==> src/rtl/trap_sequencer.sv <==
// trap_sequencer: trap entry / mret exit sequencer with CSR strobes and fetch redirect.
// Define TRAP_SEQ_DOUBLE_FAULT_EN to lock up on a trap raised inside a handler.
module trap_sequencer #(
  parameter logic [31:0] MTVEC_BASE = 32'h0000_0004
) (
  input  logic        clk,
  input  logic        resetb,
  input  logic        initiate_illinst,
  input  logic        initiate_misaligned,
  input  logic        misaligned_is_fetch,
  input  logic        misaligned_is_store,
  input  logic        epc_from_xb,
  input  logic [31:0] FD_pc,
  input  logic [31:0] XB_pc,
  input  logic [31:0] FD_inst,
  input  logic [31:0] FD_mem_addr,
  input  logic        mret_req,
  input  logic [31:0] mepc_in,
  input  logic        fetch_ack,
  output logic        flush_fd,
  output logic        flush_xb,
  output logic        stall_fetch,
  output logic        redirect_valid,
  output logic [31:0] redirect_pc,
  output logic        epc_we,
  output logic [31:0] epc_out,
  output logic        cause_we,
  output logic [31:0] cause_out,
  output logic        tval_we,
  output logic [31:0] tval_out,
  output logic        in_handler,
  output logic        halted
);

  typedef enum logic [1:0] {
    IDLE,
    FLUSH,
    REDIRECT,
    LOCKED
  } state_t;

  state_t      state_q;
  state_t      state_d;
  logic        trap_req;
  logic        lock_trap;
  logic        take_trap;
  logic        take_mret;
  logic        sel_ill;
  logic        sel_fetch;
  logic        sel_store;
  logic        sel_load;
  logic [31:0] epc_pc;
  logic [31:0] cause_code;
  logic        flush_d;
  logic        stall_d;
  logic        rv_d;
  logic        we_d;
  logic [31:0] rpc_d;
  logic [31:0] epc_d;
  logic [31:0] cause_d;
  logic [31:0] tval_d;
  logic        inh_d;
  logic        halted_d;

  assign trap_req = initiate_illinst | initiate_misaligned;

`ifdef TRAP_SEQ_DOUBLE_FAULT_EN
  assign lock_trap = in_handler;
  assign halted_d  = (state_d == LOCKED);
`else
  assign lock_trap = 1'b0;
  assign halted_d  = 1'b0;
`endif

  assign take_trap = (state_q == IDLE) & trap_req & ~lock_trap;
  assign take_mret = (state_q == IDLE) & ~trap_req & mret_req;

  // One-hot cause select; illegal beats misaligned, fetch beats store/load
  assign sel_ill   = initiate_illinst;
  assign sel_fetch = ~initiate_illinst & misaligned_is_fetch;
  assign sel_store = ~initiate_illinst & ~misaligned_is_fetch
                   & misaligned_is_store;
  assign sel_load  = ~initiate_illinst & ~misaligned_is_fetch
                   & ~misaligned_is_store;

  always_comb begin
    cause_code = 32'd4;
    unique case (1'b1)
      sel_ill:   cause_code = 32'd2;
      sel_fetch: cause_code = 32'd0;
      sel_store: cause_code = 32'd6;
      sel_load:  cause_code = 32'd4;
      default:   cause_code = 32'd4;
    endcase
  end

  assign epc_pc = epc_from_xb ? XB_pc : FD_pc;

  always_comb begin
    state_d = state_q;
    case (state_q)
      IDLE: begin
        if (trap_req)
          state_d = lock_trap ? LOCKED : FLUSH;
        else if (mret_req)
          state_d = FLUSH;
      end
      FLUSH:    state_d = REDIRECT;
      REDIRECT: if (fetch_ack) state_d = IDLE;
      LOCKED:   state_d = LOCKED;
      default:  state_d = IDLE;
    endcase
  end

  always_comb begin
    flush_d = (state_d == FLUSH) | (state_d == LOCKED);
    stall_d = (state_d != IDLE);
    rv_d    = (state_d == REDIRECT);
    we_d    = take_trap;
    rpc_d   = redirect_pc;
    epc_d   = epc_out;
    cause_d = cause_out;
    tval_d  = tval_out;
    inh_d   = in_handler;
    if (take_trap) begin
      rpc_d   = MTVEC_BASE;
      epc_d   = epc_pc & ~32'h3;
      cause_d = cause_code;
      tval_d  = initiate_illinst ? FD_inst : FD_mem_addr;
      inh_d   = 1'b1;
    end else if (take_mret) begin
      rpc_d   = mepc_in & ~32'h3;
      inh_d   = 1'b0;
    end
  end

  always_ff @(posedge clk or negedge resetb) begin
    if (!resetb) begin
      state_q        <= IDLE;
      flush_fd       <= 1'b0;
      flush_xb       <= 1'b0;
      stall_fetch    <= 1'b0;
      redirect_valid <= 1'b0;
      redirect_pc    <= 32'h0;
      epc_we         <= 1'b0;
      epc_out        <= 32'h0;
      cause_we       <= 1'b0;
      cause_out      <= 32'h0;
      tval_we        <= 1'b0;
      tval_out       <= 32'h0;
      in_handler     <= 1'b0;
      halted         <= 1'b0;
    end else begin
      state_q        <= state_d;
      flush_fd       <= flush_d;
      flush_xb       <= flush_d;
      stall_fetch    <= stall_d;
      redirect_valid <= rv_d;
      redirect_pc    <= rpc_d;
      epc_we         <= we_d;
      epc_out        <= epc_d;
      cause_we       <= we_d;
      cause_out      <= cause_d;
      tval_we        <= we_d;
      tval_out       <= tval_d;
      in_handler     <= inh_d;
      halted         <= halted_d;
    end
  end

endmodule

==> config.mk <==
export PLATFORM = asap7
export DESIGN_NAME = trap_sequencer
export DESIGN_NICKNAME = d
export VERILOG_FILES = /design/src/rtl/trap_sequencer.sv
export SDC_FILE = /design/constraint.sdc
export NUM_CORES = 1
export LEC_CHECK = 0
export BUFFER_PORTS_ARGS = -buffer_cell BUFx4_ASAP7_75t_R
export CORE_ASPECT_RATIO = 0.75
export CORE_MARGIN = 1.5
export CORE_UTILIZATION = 30
export CORNER = BC
export CTS_CLUSTER_SIZE = 14
export DETAILED_ROUTE_END_ITERATION = 8
export GPL_TIMING_DRIVEN = 1
export SETUP_SLACK_MARGIN = 50.0
export SYNTH_ARGS = -nofsm -noshare
export SYNTH_HDL_FRONTEND = slang
export SYNTH_SLANG_ARGS = --single-unit
==> constraint.sdc <==
# times in ps, capacitances in fF
create_clock -name clk -period 335 [get_ports clk]
set_input_delay 67 -clock clk [delete_from_list [all_inputs] [get_ports clk]]
set_output_delay 67 -clock clk [all_outputs]
set_load 3 [all_outputs]
==> results of run 1 <==
## cell usage after synthesis
cell / n / area share [%]
INVx3: 1 / 0.095
INVx4: 1 / 0.11
NOR2x1: 1 / 0.11
OA21x2: 1 / 0.13
TIELOx1: 1 / 0.057
DFFASRHQNx1: 100 / 50
OR3x1: 2 / 0.23
OR2x2: 1 / 0.11
OR3x2: 1 / 0.13
AND4x1: 1 / 0.13
NOR2x2: 1 / 0.19
AO32x1: 28 / 4.3
AO21x1: 1 / 0.11
NAND2x1: 62 / 7.1
BUFx2: 63 / 6.0
TIEHIx1: 1 / 0.057
AOI21x1: 64 / 9.8
BUFx12f: 1 / 0.34
AND3x1: 2 / 0.23
BUFx3: 9 / 1.0
BUFx6f: 2 / 0.38
OAI21x1: 4 / 0.61
OA211x2: 64 / 9.8
INVx1: 165 / 9.4
## routing by layer
layer,part of all wire (%),track usage [%],up-vias
M1,-,-,2316
M2,40,16.4,3184
M3,36,10.1,477
M4,17,5.97,162
M5,7.9,3.17,0
M6,0,0,0
M7,0,0,-
## power by group
group          internal, mW  switching (mW)
Sequential            0.361          0.0205
Combinational         0.121           0.107
Clock                 0.120           0.155
Total                 0.601           0.283
## final cells by class
cell class,count,area share (%)
clock buffer,12,1.38
clock inverter,4,0.323
tap,100,2.69
timing repair buffer,267,25.2
multi-input combinational,233,23.2
tie,135,5.45
inverter,167,6.80
sequential,100,35.0
## per-stage QoR
step,hold slack (ps),power [mW],worst slack (ps)
finish,18.1,0.885,79.2
global route,16.0,0.919,87.7
CTS,24.9,0.896,109
detailed placement,39.3,0.621,89.0
global placement,38.9,0.620,90.1
floorplan,38.0,0.495,154
## worst max-delay path by stage
stage / endpoint
after floorplan: tval_out[0]$_DFFE_PN0P_
after global placement: epc_out[8]$_DFFE_PN0P_
after global routing: epc_out[12]$_DFFE_PN0P_
final: epc_out[12]$_DFFE_PN0P_
after CTS: redirect_pc[31]$_DFFE_PN0P_
after detailed placement: epc_out[17]$_DFFE_PN0P_
## sequential cells by signal, indices dropped and copies added (netlist names)
name,flops
epc_out,30
tval_out,32
stall_fetch,1
cause_out,2
redirect_valid,1
redirect_pc,30
tval_we,1
in_handler,1
state_q,2
## cell usage in the layout (no fill, tap or decap)
master	n
BUFx4	273
INVx1	165
DFFASRHQNx1	100
TIEHIx1	100
OA211x2	64
AOI21x1	64
NAND2x1	62
TIELOx1	35
AO32x1	28
OAI21x1	4
INVx3	3
AND3x1	2
OR3x1	2
BUFx8	2
INVx5	2
BUFx6f	2
INVx4	1
NOR2x1	1
OR3x2	1
NOR2x2	1
AND4x1	1
OR2x2	1
OA21x2	1
AO21x1	1
BUFx12	1
BUFx3	1
## critical path: stages, from the launching register on
cell and delay (ps):
DFFASRHQNx1 68, INVx4 10, OR3x2 29, BUFx6f 28
AOI21x1 29
## cells by family (layout without fill, tap and decap cells)
logic type | after synthesis | after routing
buffers and inverters | 242 | 450
AO/OA/AOI/OAI | 162 | 162
AND/OR/NAND/NOR | 71 | 71
flip-flops | 100 | 100
other | 2 | 135
==> impl_metrics.tcl, run 1 <==
set metrics [dict create \
    final_core_util_pct 43.6 \
    synth_comb_area_leader "compound AO/OA/AOI/OAI gates" \
    drc 0 \
    post-place-cells 1002 \
    cts_tree "done" \
    powerDensity_mw_per_mm2 8160 \
    rr_endpoint "epc_out[12]$_DFFE_PN0P_" \
    totalNegativeSetupSlack_ps 0 \
    root_buffer "BUFx4" \
    routabilityCongestion 0.541 \
    viasPerCell 6.03 \
    yosys.area_share.simple_pct 8.24 \
    rows 50 \
    synth_fa_ha_area_share_pct 0 \
    synth_xor_area_share_pct 0 \
    drt_wl_total_um 2170 \
    crit_path_end_kind "flop" \
    wl_per_cell_um 2.13 \
    syn_inst 577 \
    finClkSkew_ps 3.22 \
    grt_max_degree 93 \
    drt_iter0_drc 125 \
    grt_pass1_wl_um 3220 \
    place_area_um2 107 \
    antenna_left 0 \
    slew_headroom_pct 20.7 \
    leakage_nw 58.8 \
    grt_pass1_vias 5509 \
    wl_m4_um 364 \
    tightest_slew_ps 254 \
    grt_overflow 0 \
    crit_type "flop to flop" \
    nets 1082 \
    cts-hold-fix-buffers 0 \
    drv_cap 0 \
    cp_max_fo 92 \
    grt_setup_unrepaired "no" \
    synth-seq-cells 100 \
    dr_total_vias 6139 \
    regArea_um2 37.9 \
    arrival_ps 292 \
    ios 306 \
    critPathLaunchType "flop" \
    fmax_mhz 3910 \
    dpl.hpwl_um 1680 \
    postCtsSetupRepairBufs 0 \
    clk_latency_ps 49 \
    layout_worst_path_cycle_share_pct 76.3 \
    die_h_um 16.8 \
    track_usage_pct 7.08 \
    finalSetupViolations 0 \
    multi_input_area_um2 25.2 \
    core_area_um2 249 \
    fill_cells 1311 \
    cts.path.max_buffers 2 \
    timing.rr.start "state_q[0]$_DFF_PN0_" \
    fin_cells 1018 \
    synth_area_um2 76.5 \
    port_buffers 264 \
    period_needed_ps 256 \
    path_clk_slew_ps 23 \
    avgSynthCellArea_um2 0.133 \
    initial_utilization_pct 30.8 \
    finalHoldViolCount 0 \
    ys_seq_area_share_pct 49.6 \
    final_area_um2 108 \
    cts_resized 0 \
    vdd_drop_max_uv 2660 \
    status "finished clean" \
    htree_levels 3 \
    dr.pass1.iters 4 \
    maxSlewViolCount 0 \
    cts_buffers 9 \
    die_w_um 21.4 \
    yosysWarnings 1 \
    critPathLaunch "state_q[0]$_DFF_PN0_" \
    antenna_cells 0 \
    reg2reg_slack_ps 79 \
    required_ps 371 \
    cts.sinks 100 \
    synth_compound_area_share_pct 24.7 \
    min_path_type "input pin to asynchronous set/reset pin" \
    dieArea_um2 361 \
    wl_m2_um 859 \
    area_growth_pct 41.8 \
    synth.distinct_cells 24 \
    dr_wl_m3_um 771 \
    drive_gt1_share_pct 38.5 \
    worstRegToRegCells 4 \
]
Note: power is estimated with default switching activity, not from simulation.
==> run 2: changes to the inputs <==
==> constraint.sdc (replaced) <==
# times in ps, capacitances in fF
create_clock -name clk -period 240 [get_ports clk]
set_input_delay 48 -clock clk [delete_from_list [all_inputs] [get_ports clk]]
set_output_delay 48 -clock clk [all_outputs]
set_load 3 [all_outputs]
==> run 2 against run 1 <==
Register-to-register slack got worse by 35 ps. Sequential share of layout area decreased by 0.84 points. Largest cell class unchanged. Largest power group unchanged. Clock skew decreased by 0.30 ps. Worst hold slack got worse by 14 ps. Via count increased by 2.5%. Design area increased by 2.5%. Global-route usage increased by 0.16 points. Flip-flop and latch count unchanged.
==> impl_metrics.tcl, run 2 (synthesis gave the netlist of run 1 again) <==
set metrics [dict create \
    status "finished clean" \
    fin_cells 1034 \
    required_ps 275 \
    dpl.hpwl_um 1710 \
    cts.sinks 100 \
    largest_reg_flops 32 \
    cp_cell_sequence "INVx4 -> OR3x2 -> BUFx24 -> AOI21x1" \
    leakage_nw 62.9 \
    routabilityCongestion 0.540 \
    rr_endpoint "epc_out[3]$_DFFE_PN0P_" \
    crit_path_end_kind "flop" \
    dr_total_vias 6292 \
    critPathLaunchType "flop" \
    htree_levels 3 \
    reg_top3 "tval_out: 32 flops, epc_out: 30 flops, redirect_pc: 30 flops" \
    place_area_um2 108 \
    tightest_slew_ps 148 \
    path_clk_slew_ps 23 \
    wl_m2_um 862 \
    drv_cap 0 \
    antenna_left 0 \
    fmax_mhz 5120 \
    dr.pass1.iters 4 \
    critPathLaunch "state_q[0]$_DFF_PN0_" \
    cp_max_fo 46 \
    core_area_um2 249 \
    slowest_delay_ps 53 \
    finalSetupViolations 0 \
    track_usage_pct 7.23 \
    ios 306 \
    layout_worst_path_cycle_share_pct 81.4 \
    drt_iter0_drc 106 \
    viasPerCell 6.09 \
    antenna_cells 0 \
    worstRegToRegCells 4 \
    clk_latency_ps 49 \
    period_needed_ps 195 \
    die_w_um 21.4 \
    reg2reg_slack_ps 45 \
    rows 50 \
    wl_per_cell_um 2.16 \
    area_growth_pct 45.3 \
    drc 0 \
    timing.rr.start "state_q[0]$_DFF_PN0_" \
    cts_buffers 9 \
    slew_headroom_pct 53.8 \
    cts.path.max_buffers 2 \
    drive_gt1_share_pct 39.6 \
    final_common_cell "BUFx4" \
    maxSlewViolCount 0 \
    final_area_um2 111 \
    grt_pass1_vias 5648 \
    crit_type "flop to flop" \
    grt_max_degree 93 \
    grt_overflow 0 \
    grt_pass1_wl_um 3280 \
    grt_setup_unrepaired "yes" \
    finClkSkew_ps 2.92 \
    crit_slowest_cell "DFFASRHQNx1" \
    fill_cells 1320 \
    die_h_um 16.8 \
    cts_tree "done" \
    powerDensity_mw_per_mm2 11200 \
    arrival_ps 230 \
    nets 1098 \
    root_buffer "BUFx4" \
    min_path_type "input pin to asynchronous set/reset pin" \
    finalHoldViolCount 0 \
    layout_common_cells "273 x BUFx4, 165 x INVx1, 100 x DFFASRHQNx1, 100 x TIEHIx1" \
    dieArea_um2 361 \
    regMostFlops "tval_out" \
    final_core_util_pct 44.7 \
    dr_wl_m3_um 812 \
    totalNegativeSetupSlack_ps 0 \
    port_buffers 264 \
    wl_m4_um 387 \
    vdd_drop_max_uv 3560 \
    post-place-cells 1008 \
    drt_wl_total_um 2240 \
    initial_utilization_pct 30.8 \
]
-- run 2: worst max-delay path by stage --
stage	end	slack, ps	depth (start not counted)
after floorplan	tval_out[0]$_DFFE_PN0P_	67	7
after detailed placement	tval_out[29]$_DFFE_PN0P_	28	7
after CTS	tval_out[29]$_DFFE_PN0P_	50	6
after global placement	tval_out[29]$_DFFE_PN0P_	28	7
final	epc_out[3]$_DFFE_PN0P_	45	4
after global routing	epc_out[3]$_DFFE_PN0P_	48	4
-- run 2: area by class of cell --
type                            instances  area [µm²]  share of cell area, %
Clock inverter                          5       0.685                  0.617
Multi-Input combinational cell        233        25.2                   22.7
Tap cell                              100        2.92                   2.62
Timing Repair Buffer                  282        29.6                   26.7
Timing Repair inverter                  1      0.0875                 0.0787
Sequential cell                       100        37.9                   34.1
Clock buffer                           11        1.39                   1.25
Tie cell                              135        5.90                   5.31
Inverter                              167        7.42                   6.68
-- run 2: per-stage QoR --
| step | hold WS (ps) | power, mW | setup slack [ps] |
|---|---|---|---|
| 6_report | 4.21 | 1.24 | 44.7 |
| 5_1_grt | 2.51 | 1.29 | 48.4 |
| 4_1_cts | 5.38 | 1.26 | 50.4 |
| 3_5_place_dp | 39.2 | 0.868 | 28.2 |
| 3_3_place_gp | 38.9 | 0.866 | 27.8 |
| 2_1_floorplan | 31.1 | 0.690 | 66.9 |
-- run 2: timing repair --
item	CTS	global route
pin swaps	0	19
gates resized for setup	2	6
hold buffers	0	0
setup buffers	2	6
gates cloned	0	2
hold endpoints to repair	0	0
setup endpoints to repair	49	72
-- run 2: power by group --
part	total [mW]	switching [mW]	internal [mW]
Clock	0.390	0.228	0.162
Combinational	0.320	0.150	0.170
Sequential	0.532	0.0282	0.504
-- run 2: metal layers --
metal  vias to the layer above  track usage (%)
M4                         166             6.06
M6                           0                0
M5                           2             3.09
M3                         476             10.7
M7                           -                0
M2                        3300             16.5
M1                        2348                -
-- run 2: worst max-delay path, delay by kind of cell (launching register included) --
kind / cells / cell delay (ps)
AND/OR/NAND/NOR: 1 / 36
buffers and inverters: 2 / 34
AO/OA/AOI/OAI: 1 / 18
flip-flops: 1 / 53
==> run 3: changes to the inputs <==
==> constraint.sdc (replaced) <==
# times in ps, capacitances in fF
create_clock -name clk -period 199 [get_ports clk]
set_input_delay 39.8 -clock clk [delete_from_list [all_inputs] [get_ports clk]]
set_output_delay 39.8 -clock clk [all_outputs]
set_load 3 [all_outputs]
==> run 3 against run 2 <==
Worst hold slack got worse by 0.28 ps. First-iteration DRC count up 23%. Die area stayed put. Sequential share of layout area fell by 2.7 points. Cell count is 8.3% higher. Global-route usage grew 0.46 points. Count of clock-buffer cells in the layout grew 1. Fmax rose by 12%. Core utilization rose by 3.8 points. Critical path type unchanged. Critical endpoint is now tval_out[8]$_DFFE_PN0P_. Largest cell class is now buffers.
==> impl_metrics.tcl, run 3 (synthesis gave the netlist of run 1 again) <==
set metrics [dict create \
    status "finished clean" \
    cts.path.max_buffers 2 \
    grt_max_degree 67 \
    path_clk_slew_ps 24 \
    worstRegToRegCells 6 \
    largest_reg_flops 32 \
    initial_utilization_pct 30.8 \
    htree_levels 3 \
    final_common_cell "BUFx4" \
    cts_tree "done" \
    power_frac_clock_pct 28.7 \
    vdd_drop_max_uv 4130 \
    totalNegativeSetupSlack_ps 0 \
    final_area_um2 120 \
    dr_wl_m3_um 898 \
    area_growth_pct 57.6 \
    die_h_um 16.8 \
    critPathLaunchType "flop" \
    finClkSkew_ps 3.71 \
    nets 1184 \
    antenna_left 0 \
    cp_max_fo 13 \
    slew_headroom_pct 66.2 \
    layout_common_cells "171 x BUFx4, 163 x INVx1, 101 x BUFx4f" \
    switching_power_mw 0.510 \
    dr.pass1.iters 4 \
    drive_gt1_share_pct 45.0 \
    critical_path_depth 6 \
    layout_worst_path_cycle_share_pct 87.9 \
    root_buffer "BUFx4" \
    wl_m4_um 361 \
    port_buffers 264 \
    grt_setup_unrepaired "yes" \
    ios 306 \
    cts_buffers 9 \
    fmax_mhz 5710 \
    grt_pass1_wl_um 3480 \
    grt_pass1_vias 6153 \
    combPwrFrac_pct 30.5 \
    drv_cap 0 \
    drt_iter0_drc 130 \
    leakage_nw 72.2 \
    internal_power_mw 1.04 \
    finalSetupViolations 0 \
    grt_overflow 0 \
    antenna_cells 0 \
    slowest_delay_ps 53 \
    clk_latency_ps 50 \
    die_w_um 21.4 \
    drc 0 \
    regMostFlops "tval_out" \
    period_needed_ps 175 \
    dieArea_um2 361 \
    dpl.hpwl_um 1810 \
    critPathBufInv 3 \
    reg_top3 "tval_out: 32 flops, epc_out: 30 flops, redirect_pc: 30 flops" \
    track_usage_pct 7.69 \
    crit_path_end_kind "flop" \
    crit_slowest_cell "DFFASRHQNx1" \
    cts.sinks 100 \
    viasPerCell 5.98 \
    switching_share_pct 32.8 \
    crit_type "flop to flop" \
    rows 50 \
    cp_cell_sequence "INVx4 -> OR3x2 -> INVx5 -> BUFx6f -> OA211x2 -> AOI21x1" \
    place_area_um2 109 \
    tightest_slew_ps 108 \
    core_area_um2 249 \
    maxSlewViolCount 0 \
    wl_per_cell_um 2.12 \
    powerDensity_mw_per_mm2 12900 \
    crit_family "flip-flops" \
    drt_wl_total_um 2370 \
    min_path_cells 2 \
    dr_total_vias 6697 \
    finalHoldViolCount 0 \
    min_path_type "input pin to flop" \
    p_seq_share_pct 40.7 \
    required_ps 236 \
    arrival_ps 212 \
    routabilityCongestion 0.552 \
    wl_m2_um 927 \
]
run 3: cell types whose count changed in the layout (fill, tap and decap cells not counted), moves of 2 or more:
cell / delta
AND4x2: +2
BUFx4: -102
BUFx12f: +2
BUFx6f: +14
BUFx4f: +101
BUFx3: +70
INVx1: -2
BUFx8: +2
INVx5: +3
BUFx2: +4
INVx4: -3
BUFx12: -2
run 3: through the flow:
step                      utilization (%)  setup slack [ps]  cells  hold WS (ps)  total power, mW
after global placement               43.8              11.3   1022          38.9             1.05
after floorplan                         -              26.2    710          22.9            0.833
final                                48.5              24.0   1120          3.93             1.55
after global routing                 48.5              18.9   1120        0.0453             1.61
after detailed placement             43.8              10.4   1022          39.3             1.05
after CTS                            47.7              24.9   1101          1.42             1.55
run 3: path summary, 6_finish.rpt:
| path | startpoint | endpoint | slack, ps |
|---|---|---|---|
| setup / recovery | state_q[0]$_DFF_PN0_ | tval_out[8]$_DFFE_PN0P_ | 24 |
| min in group asynchronous | resetb | redirect_pc[29]$_DFFE_PN0P_ | 5 |
| hold / removal | mepc_in[18] | redirect_pc[18]$_DFFE_PN0P_ | 4 |
| hold reg to reg | epc_out[31]$_DFFE_PN0P_ | epc_out[31]$_DFFE_PN0P_ | 39 |
| max in group asynchronous | resetb | epc_out[23]$_DFFE_PN0P_ | 123 |
| setup reg to reg | state_q[0]$_DFF_PN0_ | tval_out[8]$_DFFE_PN0P_ | 24 |
run 3: per-layer routing:
metal | vias to the layer above | global-route usage (%) | part of all wire (%)
M5 | 0 | 3.50 | 7.7
M2 | 3506 | 17.4 | 39
M3 | 489 | 12.1 | 38
M6 | 0 | 0 | 0
M7 | - | 0 | 0
M4 | 179 | 5.44 | 15
M1 | 2523 | - | -
run 3: final cells by class:
class | count | area (µm²)
Fill cell | 1359 | 128
Timing Repair Buffer | 368 | 39.1
Sequential cell | 100 | 37.9
Multi-Input combinational cell | 234 | 25.4
Inverter | 167 | 7.46
Tie cell | 135 | 5.90
Tap cell | 100 | 2.92
Clock buffer | 12 | 1.34
Clock inverter | 4 | 0.379
run 3: power by group through the flow:
| stage | clock (mW) | combinational (mW) | sequential (mW) |
|---|---|---|---|
| detailed placement | 0 | 0.391 | 0.659 |
| finish | 0.447 | 0.474 | 0.633 |
| CTS | 0.456 | 0.461 | 0.634 |
| global route | 0.474 | 0.496 | 0.636 |
| global placement | 0 | 0.390 | 0.659 |
| floorplan | 0 | 0.177 | 0.656 |
run 3: repair_timing:
action | 4_1_cts | 5_1_grt
gates resized for setup | 129 | 9
hold endpoints to repair | 5 | 1
cloned | 4 | 1
pin swaps | 2 | 3
setup buffers | 57 | 17
endpoints found under the setup margin | 199 | 199
hold buffers | 2 | 1
